--- src/rtl/calc_pkg.sv ---
// ---------------------------------------------------------------------------
// calc_pkg
// Types and helpers shared by the calculator datapath blocks.
//   mult_state_t : control states of the sequential multiplier
//   cnt_width()  : width of an iteration counter that indexes 0..w-1
// ---------------------------------------------------------------------------
package calc_pkg;

    typedef enum logic [1:0] {
        IDLE = 2'd0,
        RUN  = 2'd1,
        DONE = 2'd2
    } mult_state_t;

    // Counter width for w iterations. Never returns 0, so a counter can always
    // be declared.
    function automatic int cnt_width(input int w);
        return (w > 1) ? $clog2(w) : 1;
    endfunction

endpackage : calc_pkg

--- src/rtl/full_adder_wcarry_nbits.sv ---
// ---------------------------------------------------------------------------
// full_adder_wcarry_nbits
// Combinational ripple-carry adder built from one full-adder cell per bit.
// Ports:
//   a_i    [width-1:0]  addend A
//   b_i    [width-1:0]  addend B
//   cin_i               carry into bit 0
//   sum_o  [width-1:0]  sum bits
//   cout_o              carry out of the top bit
// ---------------------------------------------------------------------------
module full_adder_wcarry_nbits #(
    parameter int width = 8
) (
    input  logic [width-1:0] a_i,
    input  logic [width-1:0] b_i,
    input  logic             cin_i,
    output logic [width-1:0] sum_o,
    output logic             cout_o
);

    logic [width:0] carry;

    assign carry[0] = cin_i;

    for (genvar i = 0; i < width; i++) begin : g_bit
        assign sum_o[i]     = a_i[i] ^ b_i[i] ^ carry[i];
        assign carry[i + 1] = (a_i[i] & b_i[i]) | (carry[i] & (a_i[i] ^ b_i[i]));
    end

    assign cout_o = carry[width];

endmodule : full_adder_wcarry_nbits

--- src/rtl/mult_seq_ctrl.sv ---
// ---------------------------------------------------------------------------
// mult_seq_ctrl
// Sequential shift-and-add multiplier: one width-bit adder is reused over
// width cycles to form an unsigned width x width product.
// Ports:
//   clk_i              clock, rising edge
//   rst_ni             asynchronous active-low reset
//   start_i            start request, sampled only while idle
//   a_i   [width-1:0]  multiplicand, captured on an accepted start
//   b_i   [width-1:0]  multiplier, captured on an accepted start
//   busy_o             high while running or done
//   done_o             one-cycle completion pulse
//   p_o   [2*width-1:0] product, held until the next accepted start
// Build option:
//   MULT_ZERO_BYPASS_EN - a start with a zero operand goes straight to DONE
//                         (latency 1) instead of running all iterations.
// ---------------------------------------------------------------------------
module mult_seq_ctrl
    import calc_pkg::*;
#(
    parameter int width = 8
) (
    input  logic               clk_i,
    input  logic               rst_ni,
    input  logic               start_i,
    input  logic [width-1:0]   a_i,
    input  logic [width-1:0]   b_i,
    output logic               busy_o,
    output logic               done_o,
    output logic [2*width-1:0] p_o
);

    localparam int CNT_W = cnt_width(width);
    localparam logic [CNT_W-1:0] CNT_LAST = CNT_W'(width - 1);

    mult_state_t      state_q, state_d;
    logic [width-1:0] mcand_q, mcand_d;
    logic [width-1:0] acc_q,   acc_d;
    logic [width-1:0] q_q,     q_d;
    logic [CNT_W-1:0] cnt_q,   cnt_d;

    logic [width-1:0] add_b;
    logic [width-1:0] add_sum;
    logic             add_cout;

    // Partial product for this iteration is the multiplicand gated by the
    // current low multiplier bit.
    assign add_b = q_q[0] ? mcand_q : '0;

    full_adder_wcarry_nbits #(
        .width (width)
    ) u_adder (
        .a_i    (acc_q),
        .b_i    (add_b),
        .cin_i  (1'b0),
        .sum_o  (add_sum),
        .cout_o (add_cout)
    );

    always_comb begin
        state_d = state_q;
        mcand_d = mcand_q;
        acc_d   = acc_q;
        q_d     = q_q;
        cnt_d   = cnt_q;

        unique case (state_q)
            IDLE: begin
                if (start_i) begin
                    mcand_d = a_i;
                    acc_d   = '0;
                    q_d     = b_i;
                    cnt_d   = '0;
                    state_d = RUN;
`ifdef MULT_ZERO_BYPASS_EN
                    if ((a_i == '0) || (b_i == '0)) begin
                        q_d     = '0;
                        state_d = DONE;
                    end
`endif
                end
            end

            RUN: begin
                // {cout, sum, q} >> 1: the consumed multiplier bit drops off
                // the bottom while the new sum bit shifts into q.
                {acc_d, q_d} = {add_cout, add_sum, q_q[width-1:1]};
                if (cnt_q == CNT_LAST) begin
                    state_d = DONE;
                end else begin
                    cnt_d = cnt_q + 1'b1;
                end
            end

            DONE: begin
                state_d = IDLE;
            end

            default: begin
                state_d = IDLE;
            end
        endcase
    end

    always_ff @(posedge clk_i or negedge rst_ni) begin
        if (!rst_ni) begin
            state_q <= IDLE;
            mcand_q <= '0;
            acc_q   <= '0;
            q_q     <= '0;
            cnt_q   <= '0;
        end else begin
            state_q <= state_d;
            mcand_q <= mcand_d;
            acc_q   <= acc_d;
            q_q     <= q_d;
            cnt_q   <= cnt_d;
        end
    end

    assign busy_o = (state_q != IDLE);
    assign done_o = (state_q == DONE);
    assign p_o    = {acc_q, q_q};

endmodule : mult_seq_ctrl

--- config.mk ---
export PLATFORM = ihp-sg13g2
export DESIGN_NAME = mult_seq_ctrl
export DESIGN_NICKNAME = d
export VERILOG_FILES = /design/src/rtl/calc_pkg.sv /design/src/rtl/full_adder_wcarry_nbits.sv /design/src/rtl/mult_seq_ctrl.sv
export SDC_FILE = /design/constraint.sdc
export NUM_CORES = 1
export LEC_CHECK = 0
export BUFFER_PORTS_ARGS = -buffer_cell sg13g2_buf_2
export CORE_UTILIZATION = 50
export DETAILED_ROUTE_END_ITERATION = 16
export PLACE_DENSITY_LB_ADDON = 0.08
export SETUP_SLACK_MARGIN = 0.05
export SYNTH_ARGS = -nofsm -noshare
export SYNTH_HDL_FRONTEND = slang
export SYNTH_SLANG_ARGS = --single-unit
--- constraint.sdc ---
create_clock -name clk_i -period 1.07 [get_ports clk_i]
set_clock_uncertainty 0.05 [all_clocks]
set_input_delay 0.107 -clock clk_i [delete_from_list [all_inputs] [get_ports clk_i]]
set_output_delay 0.107 -clock clk_i [all_outputs]
set_load 0.02 [all_outputs]
==> flow_summary.rst, run 1 <==
.. list-table::
   :header-rows: 1

   * - Metric
     - Value
   * - RSZ-0062 raised after global routing
     - true
   * - Well tap count
     - 0
   * - Clock Power Share
     - between 10% and 20%
   * - Post-route standard cell area excluding fillers
     - ~0.0039 mm²
   * - Internal power
     - about 3500 µW
   * - Starting Density
     - 51.6%
   * - Clock tree buffer depth
     - 2
   * - Tot GR Track Use
     - about 7.4%
   * - Clock-pin slew on the worst setup and hold paths
     - roughly 0.040 ns
   * - R2R Setup Slk
     - -0.18 ns
   * - TritonCTS sink count
     - 29
   * - Syn Nets
     - 207
   * - Number of max-fanout violations in the final report
     - 0
   * - Fraction of the cycle the final worst path needs
     - 116%
   * - Reported leakage power
     - 0.140 µW
   * - Count of maximum capacitance violations
     - 0
   * - Hold path cells
     - 3
   * - RD Place Congestion
     - between 0.5 and 0.6
   * - Wire length of the first global-routing pass
     - slightly above 10000 µm
   * - Switching share of power
     - 33.5%
   * - Required time reported for the critical path endpoint
     - ~1.1 ns
   * - FF+latch count, synth
     - 29
   * - Final period demand of the worst path
     - 1.25 ns
   * - Half-perimeter wire length after placement
     - ~4900 µm
   * - DRC marker count from the first detailed-route iteration
     - 100
   * - Clock Tree Root
     - sg13g2_buf_4
   * - Post-detailed-route DRC marker count
     - 0
   * - Measured slew at the worst slew-check pin
     - roughly 0.26 ns
   * - Total of fill cells in the finished design
     - 300
   * - Area contributors post-synth
     - sg13g2_dfrbpq_1 (47%), sg13g2_o21ai_1 (7.3%), sg13g2_a22oi_1 (6.2%)
   * - Placement row count
     - 20
   * - Hold wc startpoint
     - a_i[2]
   * - Number of buffers created by CTS
     - 9
   * - Post-Synthesis Cells
     - 188
   * - Number of distinct standard cells referenced by the synthesized netlist
     - 23
   * - Final hold vios
     - 0
   * - Vias in the first global route
     - 1708
   * - Number of max-slew violations in the final report
     - 0
   * - Area growth syn-to-layout
     - 30.8%
   * - Post-synthesis sequential area ratio
     - between 40% and 50%
   * - Type of the worst setup path
     - reg -> reg
   * - Hold Path Sink
     - mcand_q[2]$_DFFE_PN0P_
   * - Largest net degree at the start of global routing
     - 9
   * - Count of cells along the worst register-to-register path
     - 6
   * - Number of vias per cell after detailed routing
     - 5.89
   * - Fin nets
     - around 300
   * - Max-slew headroom
     - 89.8%
   * - Crit Reg-Reg Endpoint
     - acc_q[6]$_DFFE_PN0P_
   * - Vias after detailed routing
     - roughly 1700
   * - Fin Hold WS
     - roughly 0.023 ns
   * - Switching power
     - between 1500 and 2000 µW
   * - Port buffer count
     - 36
   * - Syn Area/Cell
     - about 16 µm²
   * - # hold bufs at CTS
     - 0
   * - PnR worst setup slack
     - -0.176 ns
   * - Average routed wire per standard cell
     - roughly 22 µm
   * - Total standard cell area after synthesis
     - approximately 0.003 mm²
   * - IR drop worst, VDD
     - 13.5 mV
   * - Combinational cell fraction of total power
     - roughly two fifths
   * - Count leader, synth
     - sg13g2_dfrbpq_1
   * - Highest clock rate
     - 0.802 GHz
   * - Power Density
     - roughly 1300 mW/mm²
   * - Number of synthesis warnings
     - 1
   * - Worst Setup End Kind
     - flip-flop
   * - Signal arrival time at the worst endpoint
     - ~1.3 ns
   * - Detailed Route WL
     - between 6000 and 7000 µm
   * - Count of final setup violators
     - 5
   * - Clock tree from TritonCTS
     - built
   * - Grt total ovfl
     - 0
   * - Post-DP Area
     - between 0.003 and 0.004 mm²
   * - Initial DRT Pass Iterations
     - 5
   * - Critical Path Fanout Max
     - 3
   * - Startpoint type of the worst setup path
     - flip-flop
   * - Antenna diodes
     - 0
   * - Cell type with the highest aggregate area in the netlist
     - sg13g2_dfrbpq_1
   * - Startpoint of the worst register-to-register path
     - acc_q[0]$_DFFE_PN0P_
   * - Number of top-level pins
     - 37
   * - Initial antenna violation count
     - 0
   * - Number of nets with antenna violations after routing
     - 0
   * - Synth cell count leaders
     - sg13g2_dfrbpq_1 (29), sg13g2_o21ai_1 (24), sg13g2_nand2_1 (23)
   * - DIE AREA
     - about 0.013 mm²
   * - Insertion delay of the later-clocked pin in the worst-skew pair
     - approximately 0.21 ns
   * - Die boundary height
     - between 100 and 150 µm
   * - Hold/Removal Path Class
     - in -> reg
   * - Std-Cell Core Area
     - approximately 0.0058 mm²
   * - Synth top area share
     - 47.4%
   * - Part of the power in registers
     - ~47%
   * - Fraction of final layout cells sized beyond drive strength 1
     - a little under a quarter
   * - Failing checks
     - setup timing
   * - Most used DFF post-synth
     - sg13g2_dfrbpq_1
   * - Result of the run
     - finished, violations left
   * - Die extent in x
     - between 100 and 150 µm
   * - Number of H-tree branching levels
     - 3
   * - Setup slack at placement
     - -0.129 ns
   * - Core utilization of the finished layout
     - between 60% and 70%
[repair_timing]
| action | 4_1_cts | 5_1_grt |
|---|---|---|
| setup endpoints to repair | 6 | 18 |
| resized for setup | 6 | 11 |
| pin swaps | 5 | 12 |
| setup buffers | 4 | 6 |
[area by class of cell]
type	count	area (µm²)	area share (%)
clock inverter	3	16.3	0.417
clock buffer	13	160	4.07
timing repair buffer	95	769	19.6
multi-input combinational	138	1460	37.3
sequential	29	1440	36.6
inverter	14	76.2	1.94
[how the worst max path moves through the flow]
stage	from	to	cells past startpoint
6_report	acc_q[0]$_DFFE_PN0P_	acc_q[6]$_DFFE_PN0P_	6
5_1_grt	mcand_q[0]$_DFFE_PN0P_	acc_q[6]$_DFFE_PN0P_	6
4_1_cts	mcand_q[1]$_DFFE_PN0P_	acc_q[6]$_DFFE_PN0P_	6
3_5_place_dp	mcand_q[0]$_DFFE_PN0P_	acc_q[6]$_DFFE_PN0P_	6
3_3_place_gp	mcand_q[1]$_DFFE_PN0P_	acc_q[6]$_DFFE_PN0P_	6
2_1_floorplan	acc_q[0]$_DFFE_PN0P_	acc_q[6]$_DFFE_PN0P_	6
[cells in the final DEF, fill, tap and decap left out, drive strengths merged]
master and n:
nand4 4, nand2 24, inv 17, mux2 10
dfrbpq 29, nand2b 2, nor3 4, o21ai 24
nor2 14, buf 108, xor2 2, a21oi 9
nor2b 1, nand3 7, nand3b 2, or3 1
xnor2 10, a22oi 17, a21o 3, a221oi 4
[layer usage]
layer	vias up	GRT usage [%]	routed length (µm)
Metal3	60	10.5	2460
Metal2	761	20.4	3730
Metal5	-	0	24
Metal1	896	-	-
Metal4	2	0	192
[power groups by stage]
stage,registers [µW],clock network [µW],logic [µW]
after detailed placement,2450,0,2070
final,2460,640,2180
after CTS,2440,652,2130
after floorplan,2570,0,1160
after global routing,2520,711,2410
after global placement,2440,0,2010
[per-stage QoR]
| step | TNS, ns | power (µW) | std cells |
|---|---|---|---|
| after floorplan | -0.0917 | 3730 | 188 |
| after global routing | -0.893 | 5630 | 292 |
| after detailed placement | -0.297 | 4520 | 270 |
| final | -0.483 | 5280 | 292 |
| after global placement | -0.0887 | 4450 | 270 |
| after CTS | -0.313 | 5220 | 288 |
[cell families (layout without fill, tap and decap cells)]
logic type      Yosys count  in the layout  share of synthesized area (%)
simple gates             59             59                           16.3
xor+xnor                 12             12                           5.81
mux                      10             10                           6.05
flops                    29             29                           47.4
compound gates           57             57                           19.4
buf+inv                  21            125                           5.09
[worst max-delay path, cell delays in order, from the launching register on]
cell and delay, ns:
sg13g2_dfrbpq_2 0.19, sg13g2_nand3_1 0.10, sg13g2_a22oi_1 0.16, sg13g2_nand2_2 0.08, sg13g2_o21ai_1 0.18, sg13g2_mux2_1 0.21, sg13g2_a221oi_1 0.14
[state kept, by name, indices dropped and copies added (netlist names)]
register  count
mcand_q       8
state_q       2
cnt_q         3
q_q           8
acc_q         8
(Power assumes the default switching activity.)
==> run 2, diff against run 1 <==
--- a/config.mk
+++ b/config.mk
@@ -8,6 +8,8 @@
 export BUFFER_PORTS_ARGS = -buffer_cell sg13g2_buf_2
 export CORE_UTILIZATION = 50
 export DETAILED_ROUTE_END_ITERATION = 16
+export GPL_TIMING_DRIVEN = 0
+export HOLD_SLACK_MARGIN = 0.12
 export PLACE_DENSITY_LB_ADDON = 0.08
 export SETUP_SLACK_MARGIN = 0.05
 export SYNTH_ARGS = -nofsm -noshare
==> run 2 against run 1 <==
Net effect:
- the flow still finishes with violations (setup timing)
- total power increased by 1.9%
- sequential cell count stayed put
- critical path depth stayed put
- final area up 5.9%
- global-route usage increased by 0.59 points
- first-iteration DRC count rose by 34%
- count of clock-buffer cells in the layout stayed put
- critical path type unchanged
- critical endpoint unchanged
- highest routed layer is now Metal4
==> flow_summary.rst, run 2 (synthesis gave the netlist of run 1 again) <==
.. list-table::
   :header-rows: 1

   * - Metric
     - Value
   * - Result of the run
     - finished, violations left
   * - Failing checks
     - setup timing
   * - Number of nets with antenna violations after routing
     - 0
   * - Required time reported for the critical path endpoint
     - approximately 1.1 ns
   * - Placement row count
     - 20
   * - Initial DRT Pass Iterations
     - 4
   * - Well tap count
     - 0
   * - Number of H-tree branching levels
     - 3
   * - DIE AREA
     - 0.0126 mm²
   * - Measured slew at the worst slew-check pin
     - roughly 0.25 ns
   * - Grt total ovfl
     - 0
   * - Worst Setup End Kind
     - flip-flop
   * - Fin nets
     - slightly above 300
   * - Commonest cells after routing, fill and taps aside
     - sg13g2_buf_2 (41), sg13g2_buf_1 (30), sg13g2_o21ai_1 (24)
   * - Half-perimeter wire length after placement
     - approximately 4700 µm
   * - Insertion delay of the later-clocked pin in the worst-skew pair
     - ~0.22 ns
   * - RD Place Congestion
     - 0.536
   * - Clock-pin slew on the worst setup and hold paths
     - roughly 0.04 ns
   * - R2R Setup Slk
     - -0.16 ns
   * - PnR worst setup slack
     - -0.158 ns
   * - Startpoint type of the worst setup path
     - flip-flop
   * - Clock Tree Root
     - sg13g2_buf_4
   * - Detailed Route WL
     - between 7000 and 8000 µm
   * - IR drop worst, VDD
     - ~11 mV
   * - Number of buffers created by CTS
     - 9
   * - Vias in the first global route
     - about 1800
   * - Max-slew headroom
     - about nine tenths
   * - Post-DP Area
     - around 0.0034 mm²
   * - Die boundary height
     - between 100 and 150 µm
   * - Post-route standard cell area excluding fillers
     - ~0.0041 mm²
   * - TritonCTS sink count
     - 29
   * - Fraction of the cycle the final worst path needs
     - 115%
   * - Hold/Removal Path Class
     - in -> reg
   * - Initial antenna violation count
     - 0
   * - Std-Cell Core Area
     - 0.00581 mm²
   * - Final TNS setup
     - -0.456 ns
   * - Highest clock rate
     - roughly 0.81 GHz
   * - Largest registers
     - acc_q (8), mcand_q (8), q_q (8)
   * - Signal arrival time at the worst endpoint
     - about 1.3 ns
   * - Final period demand of the worst path
     - between 1 and 1.5 ns
   * - Number of max-fanout violations in the final report
     - 0
   * - Antenna diodes
     - 0
   * - Power Density
     - 1300 mW/mm²
   * - Setup slack at placement
     - -0.349 ns
   * - Number of vias per cell after detailed routing
     - 5.99
   * - Type of the worst setup path
     - reg -> reg
   * - Average routed wire per standard cell
     - around 24 µm
   * - Clock tree from TritonCTS
     - built
   * - Largest net degree at the start of global routing
     - 9
   * - Tot GR Track Use
     - 8.01%
   * - Clock tree buffer depth
     - 2
   * - DRC marker count from the first detailed-route iteration
     - approximately 130
   * - Vias after detailed routing
     - around 1700
   * - Reported leakage power
     - 0.134 µW
   * - Critical Path Fanout Max
     - 5
   * - Die extent in x
     - 112 µm
   * - Starting Density
     - between 50% and 60%
   * - Count of final setup violators
     - 6
   * - Post-detailed-route DRC marker count
     - 0
   * - Fraction of final layout cells sized beyond drive strength 1
     - between 20% and 30%
   * - RSZ-0062 raised after global routing
     - true
   * - Wire length of the first global-routing pass
     - roughly 11000 µm
   * - Count of maximum capacitance violations
     - 0
   * - Number of top-level pins
     - 37
   * - Number of max-slew violations in the final report
     - 0
   * - Commonest non-fill, non-tap cell in the layout
     - sg13g2_buf_2
   * - Area growth syn-to-layout
     - 38.4%
   * - Port buffer count
     - 36
   * - Final hold vios
     - 0
## run 2: cell types whose count changed in the layout (fill, tap and decap cells not counted), moves of 3 or more
cell / delta
sg13g2_buf_2: -3
sg13g2_dlygate4sd3_1: +16
sg13g2_nor2_2: +3
sg13g2_nand2_1: -3
sg13g2_nand2_2: +3
sg13g2_buf_1: -25
sg13g2_nor2_1: -3
sg13g2_buf_4: +7
## run 2: power by group
group / internal (µW) / switching [µW]
Combinational: 1040 / 1150
Clock: 357 / 292
Sequential: 2180 / 364
Total: 3570 / 1810
## run 2: metal layers
| layer | part of all wire [%] | up-vias | track usage [%] | wire length (µm) |
|---|---|---|---|---|
| Metal1 | - | 891 | - | - |
| Metal3 | 38 | 58 | 11.1 | 2670 |
| Metal2 | 58 | 783 | 22.3 | 4040 |
| Metal5 | 0 | - | 0 | 0 |
| Metal4 | 4.1 | 0 | 0.0383 | 287 |
## run 2: final timing paths
check                                        from  cells after the start                     end
max                        mcand_q[4]$_DFFE_PN0P_                      6    acc_q[6]$_DFFE_PN0P_
min                                        b_i[0]                      4      q_q[0]$_DFFE_PN0P_
max reg2reg                mcand_q[4]$_DFFE_PN0P_                      6    acc_q[6]$_DFFE_PN0P_
min reg2reg                  cnt_q[2]$_DFFE_PN0P_                      2  state_q[1]$_DFFE_PN0P_
max in group asynchronous                  rst_ni                      3    cnt_q[0]$_DFFE_PN0P_
min in group asynchronous                  rst_ni                      3    acc_q[4]$_DFFE_PN0P_
## run 2: worst max-delay path, stage by stage (launching register included)
cell	delay, ns
sg13g2_dfrbpq_1	0.24
sg13g2_a22oi_1	0.15
sg13g2_a221oi_1	0.16
sg13g2_o21ai_1	0.08
sg13g2_o21ai_1	0.08
sg13g2_mux2_1	0.20
sg13g2_a221oi_1	0.14
## run 2: cell type report
class	instances	area, µm²
fillers	278	1660
multi-input cells	138	1480
clock inverters	3	16.3
repair buffers	85	893
inverters	14	79.8
plain buffers	7	78.0
clock buffers	13	160
flip-flops and latches	29	1440
## run 2: metrics by stage
| step | total power [µW] | utilization [%] | hold WS [ns] | std cells |
|---|---|---|---|---|
| 2_1_floorplan | 3730 | - | 0.153 | 188 |
| 3_3_place_gp | 4230 | 57.5 | 0.218 | 224 |
| 3_5_place_dp | 4350 | 59.0 | 0.224 | 236 |
| 4_1_cts | 5240 | 69.5 | 0.124 | 281 |
| 5_1_grt | 5710 | 71.5 | 0.150 | 289 |
| 6_report | 5380 | 71.5 | 0.139 | 289 |
## run 2: what timing repair did
item / in CTS / in global routing
resized for setup: 26 / 12
hold buffers: 16 / 0
setup buffers: 13 / 10
endpoints found under the setup margin: 28 / 22
hold endpoints to repair: 16 / 0
pin swaps: 8 / 14
==> run 3, diff against run 2 <==
--- a/config.mk
+++ b/config.mk
@@ -6,11 +6,13 @@
 export NUM_CORES = 1
 export LEC_CHECK = 0
 export BUFFER_PORTS_ARGS = -buffer_cell sg13g2_buf_2
-export CORE_UTILIZATION = 50
+export CORE_UTILIZATION = 40
 export DETAILED_ROUTE_END_ITERATION = 16
 export GPL_TIMING_DRIVEN = 0
 export HOLD_SLACK_MARGIN = 0.12
+export MAX_ROUTING_LAYER = Metal4
 export PLACE_DENSITY_LB_ADDON = 0.08
+export RECOVER_POWER = 50
 export SETUP_SLACK_MARGIN = 0.05
 export SYNTH_ARGS = -nofsm -noshare
 export SYNTH_HDL_FRONTEND = slang
==> run 3 against run 2 <==
Net effect:
- the run still ends with setup timing unresolved
- sequential cell count did not move
- sequential share of layout area rose by 0.10 points
- count of clock-buffer cells in the layout did not move
- fmax rose by 0.23%
- critical path depth did not move
- hold slack improved by 0.0023 ns
- register-to-register slack barely moved
- worst setup slack improved by 0.0028 ns
- final area fell by 0.17%
- die area rose by 17%
- clock power fell by 0.8%
- sequential power barely moved
- highest routed layer unchanged
==> flow_summary.rst, run 3 (synthesis gave the netlist of run 1 again) <==
.. list-table::
   :header-rows: 1

   * - Metric
     - Value
   * - Tot GR Track Use
     - under 10%
   * - R2R Setup Slk
     - -0.16 ns
   * - Hold path cells
     - 4
   * - Placement row count
     - 22
   * - IR drop worst, VDD
     - ~34 mV
   * - Clock Power Share
     - between 10% and 20%
   * - Number of max-fanout violations in the final report
     - 0
   * - Clock tree buffer depth
     - 2
   * - Part of the power in registers
     - 47.4%
   * - Result of the run
     - finished, violations left
   * - Number of max-slew violations in the final report
     - 0
   * - Well tap count
     - 0
   * - Die extent in x
     - 122 µm
   * - Post-detailed-route DRC marker count
     - 0
   * - Final period demand of the worst path
     - about 1.2 ns
   * - Measured slew at the worst slew-check pin
     - 0.245 ns
   * - Hold/Removal Path Class
     - in -> reg
   * - Fin nets
     - around 300
   * - Std-Cell Core Area
     - approximately 0.0071 mm²
   * - Type of the worst setup path
     - reg -> reg
   * - Vias in the first global route
     - around 1700
   * - Signal arrival time at the worst endpoint
     - around 1.2 ns
   * - Final TNS setup
     - -0.357 ns
   * - Reported leakage power
     - around 0.21 µW
   * - Critical Path Fanout Max
     - 3
   * - Max-slew headroom
     - approximately 90%
   * - Setup slack at placement
     - -0.350 ns
   * - Initial DRT Pass Iterations
     - 4
   * - Fraction of final layout cells sized beyond drive strength 1
     - ~28%
   * - Area growth syn-to-layout
     - 38.2%
   * - Internal power
     - ~3600 µW
   * - Die boundary height
     - ~120 µm
   * - RSZ-0062 raised after global routing
     - true
   * - Count of final setup violators
     - 5
   * - Power Density
     - around 1300 mW/mm²
   * - Starting Density
     - approximately two fifths
   * - DIE AREA
     - around 0.015 mm²
   * - Number of buffers created by CTS
     - 9
   * - Crit Reg-Reg Endpoint
     - acc_q[6]$_DFFE_PN0P_
   * - Number of top-level pins
     - 37
   * - Vias after detailed routing
     - ~1700
   * - Antenna diodes
     - 0
   * - Required time reported for the critical path endpoint
     - between 1 and 1.5 ns
   * - RD Place Congestion
     - between 0.6 and 0.7
   * - Clock-pin slew on the worst setup and hold paths
     - roughly 0.040 ns
   * - Final hold vios
     - 0
   * - PnR worst setup slack
     - -0.156 ns
   * - Hold wc startpoint
     - b_i[0]
   * - Initial antenna violation count
     - 0
   * - Largest registers
     - acc_q (8), mcand_q (8), q_q (8)
   * - Combinational cell fraction of total power
     - between 40% and 50%
   * - Switching share of power
     - between 30% and 40%
   * - Number of nets with antenna violations after routing
     - 0
   * - Worst Setup End Kind
     - flip-flop
   * - Post-route total power
     - roughly 5400 µW
   * - Largest net degree at the start of global routing
     - 9
   * - Startpoint of the worst register-to-register path
     - mcand_q[1]$_DFFE_PN0P_
   * - Hold Path Sink
     - q_q[0]$_DFFE_PN0P_
   * - Average routed wire per standard cell
     - 23.3 µm
   * - DRC marker count from the first detailed-route iteration
     - 62
   * - Grt total ovfl
     - 0
   * - Fraction of the cycle the final worst path needs
     - 115%
   * - Clock Tree Root
     - sg13g2_buf_4
   * - Failing checks
     - setup timing
   * - Half-perimeter wire length after placement
     - roughly 4700 µm
   * - TritonCTS sink count
     - 29
   * - Startpoint type of the worst setup path
     - flip-flop
   * - Count of maximum capacitance violations
     - 0
   * - Port buffer count
     - 36
   * - Switching power
     - 1780 µW
   * - Insertion delay of the later-clocked pin in the worst-skew pair
     - around 0.22 ns
   * - Highest clock rate
     - ~0.8 GHz
   * - Detailed Route WL
     - around 6700 µm
   * - Commonest cells after routing, fill and taps aside
     - sg13g2_buf_2 (35), sg13g2_buf_1 (34), sg13g2_o21ai_1 (24)
   * - Number of vias per cell after detailed routing
     - 5.90
   * - Clock tree from TritonCTS
     - built
   * - Number of H-tree branching levels
     - 3
   * - Commonest non-fill, non-tap cell in the layout
     - sg13g2_buf_2
   * - Count of cells along the worst register-to-register path
     - 6
   * - Wire length of the first global-routing pass
     - between 10000 and 15000 µm
## run 3: changes by cell type in the layout (fill, tap and decap cells not counted)
cell,change
sg13g2_inv_4,+1
sg13g2_a21oi_1,+1
sg13g2_buf_1,+4
sg13g2_buf_8,+2
sg13g2_dfrbpq_2,+1
sg13g2_inv_2,-1
sg13g2_a21oi_2,-1
sg13g2_dfrbpq_1,-1
sg13g2_buf_4,-2
sg13g2_buf_2,-6
## run 3: power by group through the flow
| stage | sequential (µW) | combinational, µW | clock [µW] |
|---|---|---|---|
| 6_report | 2540 | 2180 | 644 |
| 5_1_grt | 2590 | 2400 | 714 |
| 4_1_cts | 2530 | 2070 | 663 |
| 3_5_place_dp | 2530 | 1820 | 0 |
| 3_3_place_gp | 2520 | 1730 | 0 |
| 2_1_floorplan | 2570 | 1160 | 0 |
## run 3: worst max path at each step
stage | start | endpoint | slack, ns | depth (start not counted)
2_1_floorplan | acc_q[0]$_DFFE_PN0P_ | acc_q[6]$_DFFE_PN0P_ | -0.09 | 6
3_3_place_gp | mcand_q[0]$_DFFE_PN0P_ | acc_q[6]$_DFFE_PN0P_ | -0.26 | 6
3_5_place_dp | state_q[0]$_DFFE_PN0P_ | q_q[3]$_DFFE_PN0P_ | -0.35 | 8
4_1_cts | acc_q[0]$_DFFE_PN0P_ | acc_q[6]$_DFFE_PN0P_ | -0.18 | 6
5_1_grt | mcand_q[1]$_DFFE_PN0P_ | acc_q[6]$_DFFE_PN0P_ | -0.25 | 6
6_report | mcand_q[1]$_DFFE_PN0P_ | acc_q[6]$_DFFE_PN0P_ | -0.16 | 6
## run 3: metrics by stage
step	cell area [µm²]	utilization, %	hold WS, ns	instances
2_1_floorplan	3010	-	0.153	188
3_3_place_gp	3340	46.7	0.220	224
3_5_place_dp	3420	47.9	0.225	236
4_1_cts	4040	56.5	0.124	281
5_1_grt	4140	58.0	0.148	287
6_report	4140	58.0	0.141	287
## run 3: per-layer routing
layer / track usage [%] / wire (µm)
Metal2: 17.5 / 3670
Metal3: 10.1 / 2860
Metal4: 0.0643 / 151
Metal5: - / 0
## run 3: cell type report
type	instances	area (µm²)
buffer	7	88.9
clock buffer	13	160
clock inverter	3	16.3
fill	419	3000
inverter	14	83.5
multi-input combinational	138	1480
sequential	29	1440
timing repair buffer	83	875
## run 3: worst max-delay path, stage by stage (launching register included)
cell             delay, ns
sg13g2_dfrbpq_2       0.20
sg13g2_nand3_1        0.12
sg13g2_a22oi_1        0.14
sg13g2_nand2_2        0.07
sg13g2_o21ai_1        0.14
sg13g2_mux2_1         0.20
sg13g2_a221oi_1       0.16
## run 3: what timing repair did
item	in CTS	in global routing
setup buffers	44	8
hold buffers	16	0
endpoints found under the setup margin	28	26
resized for setup	27	13
hold endpoints to repair	16	0
gates cloned	0	0
pin swaps	9	14
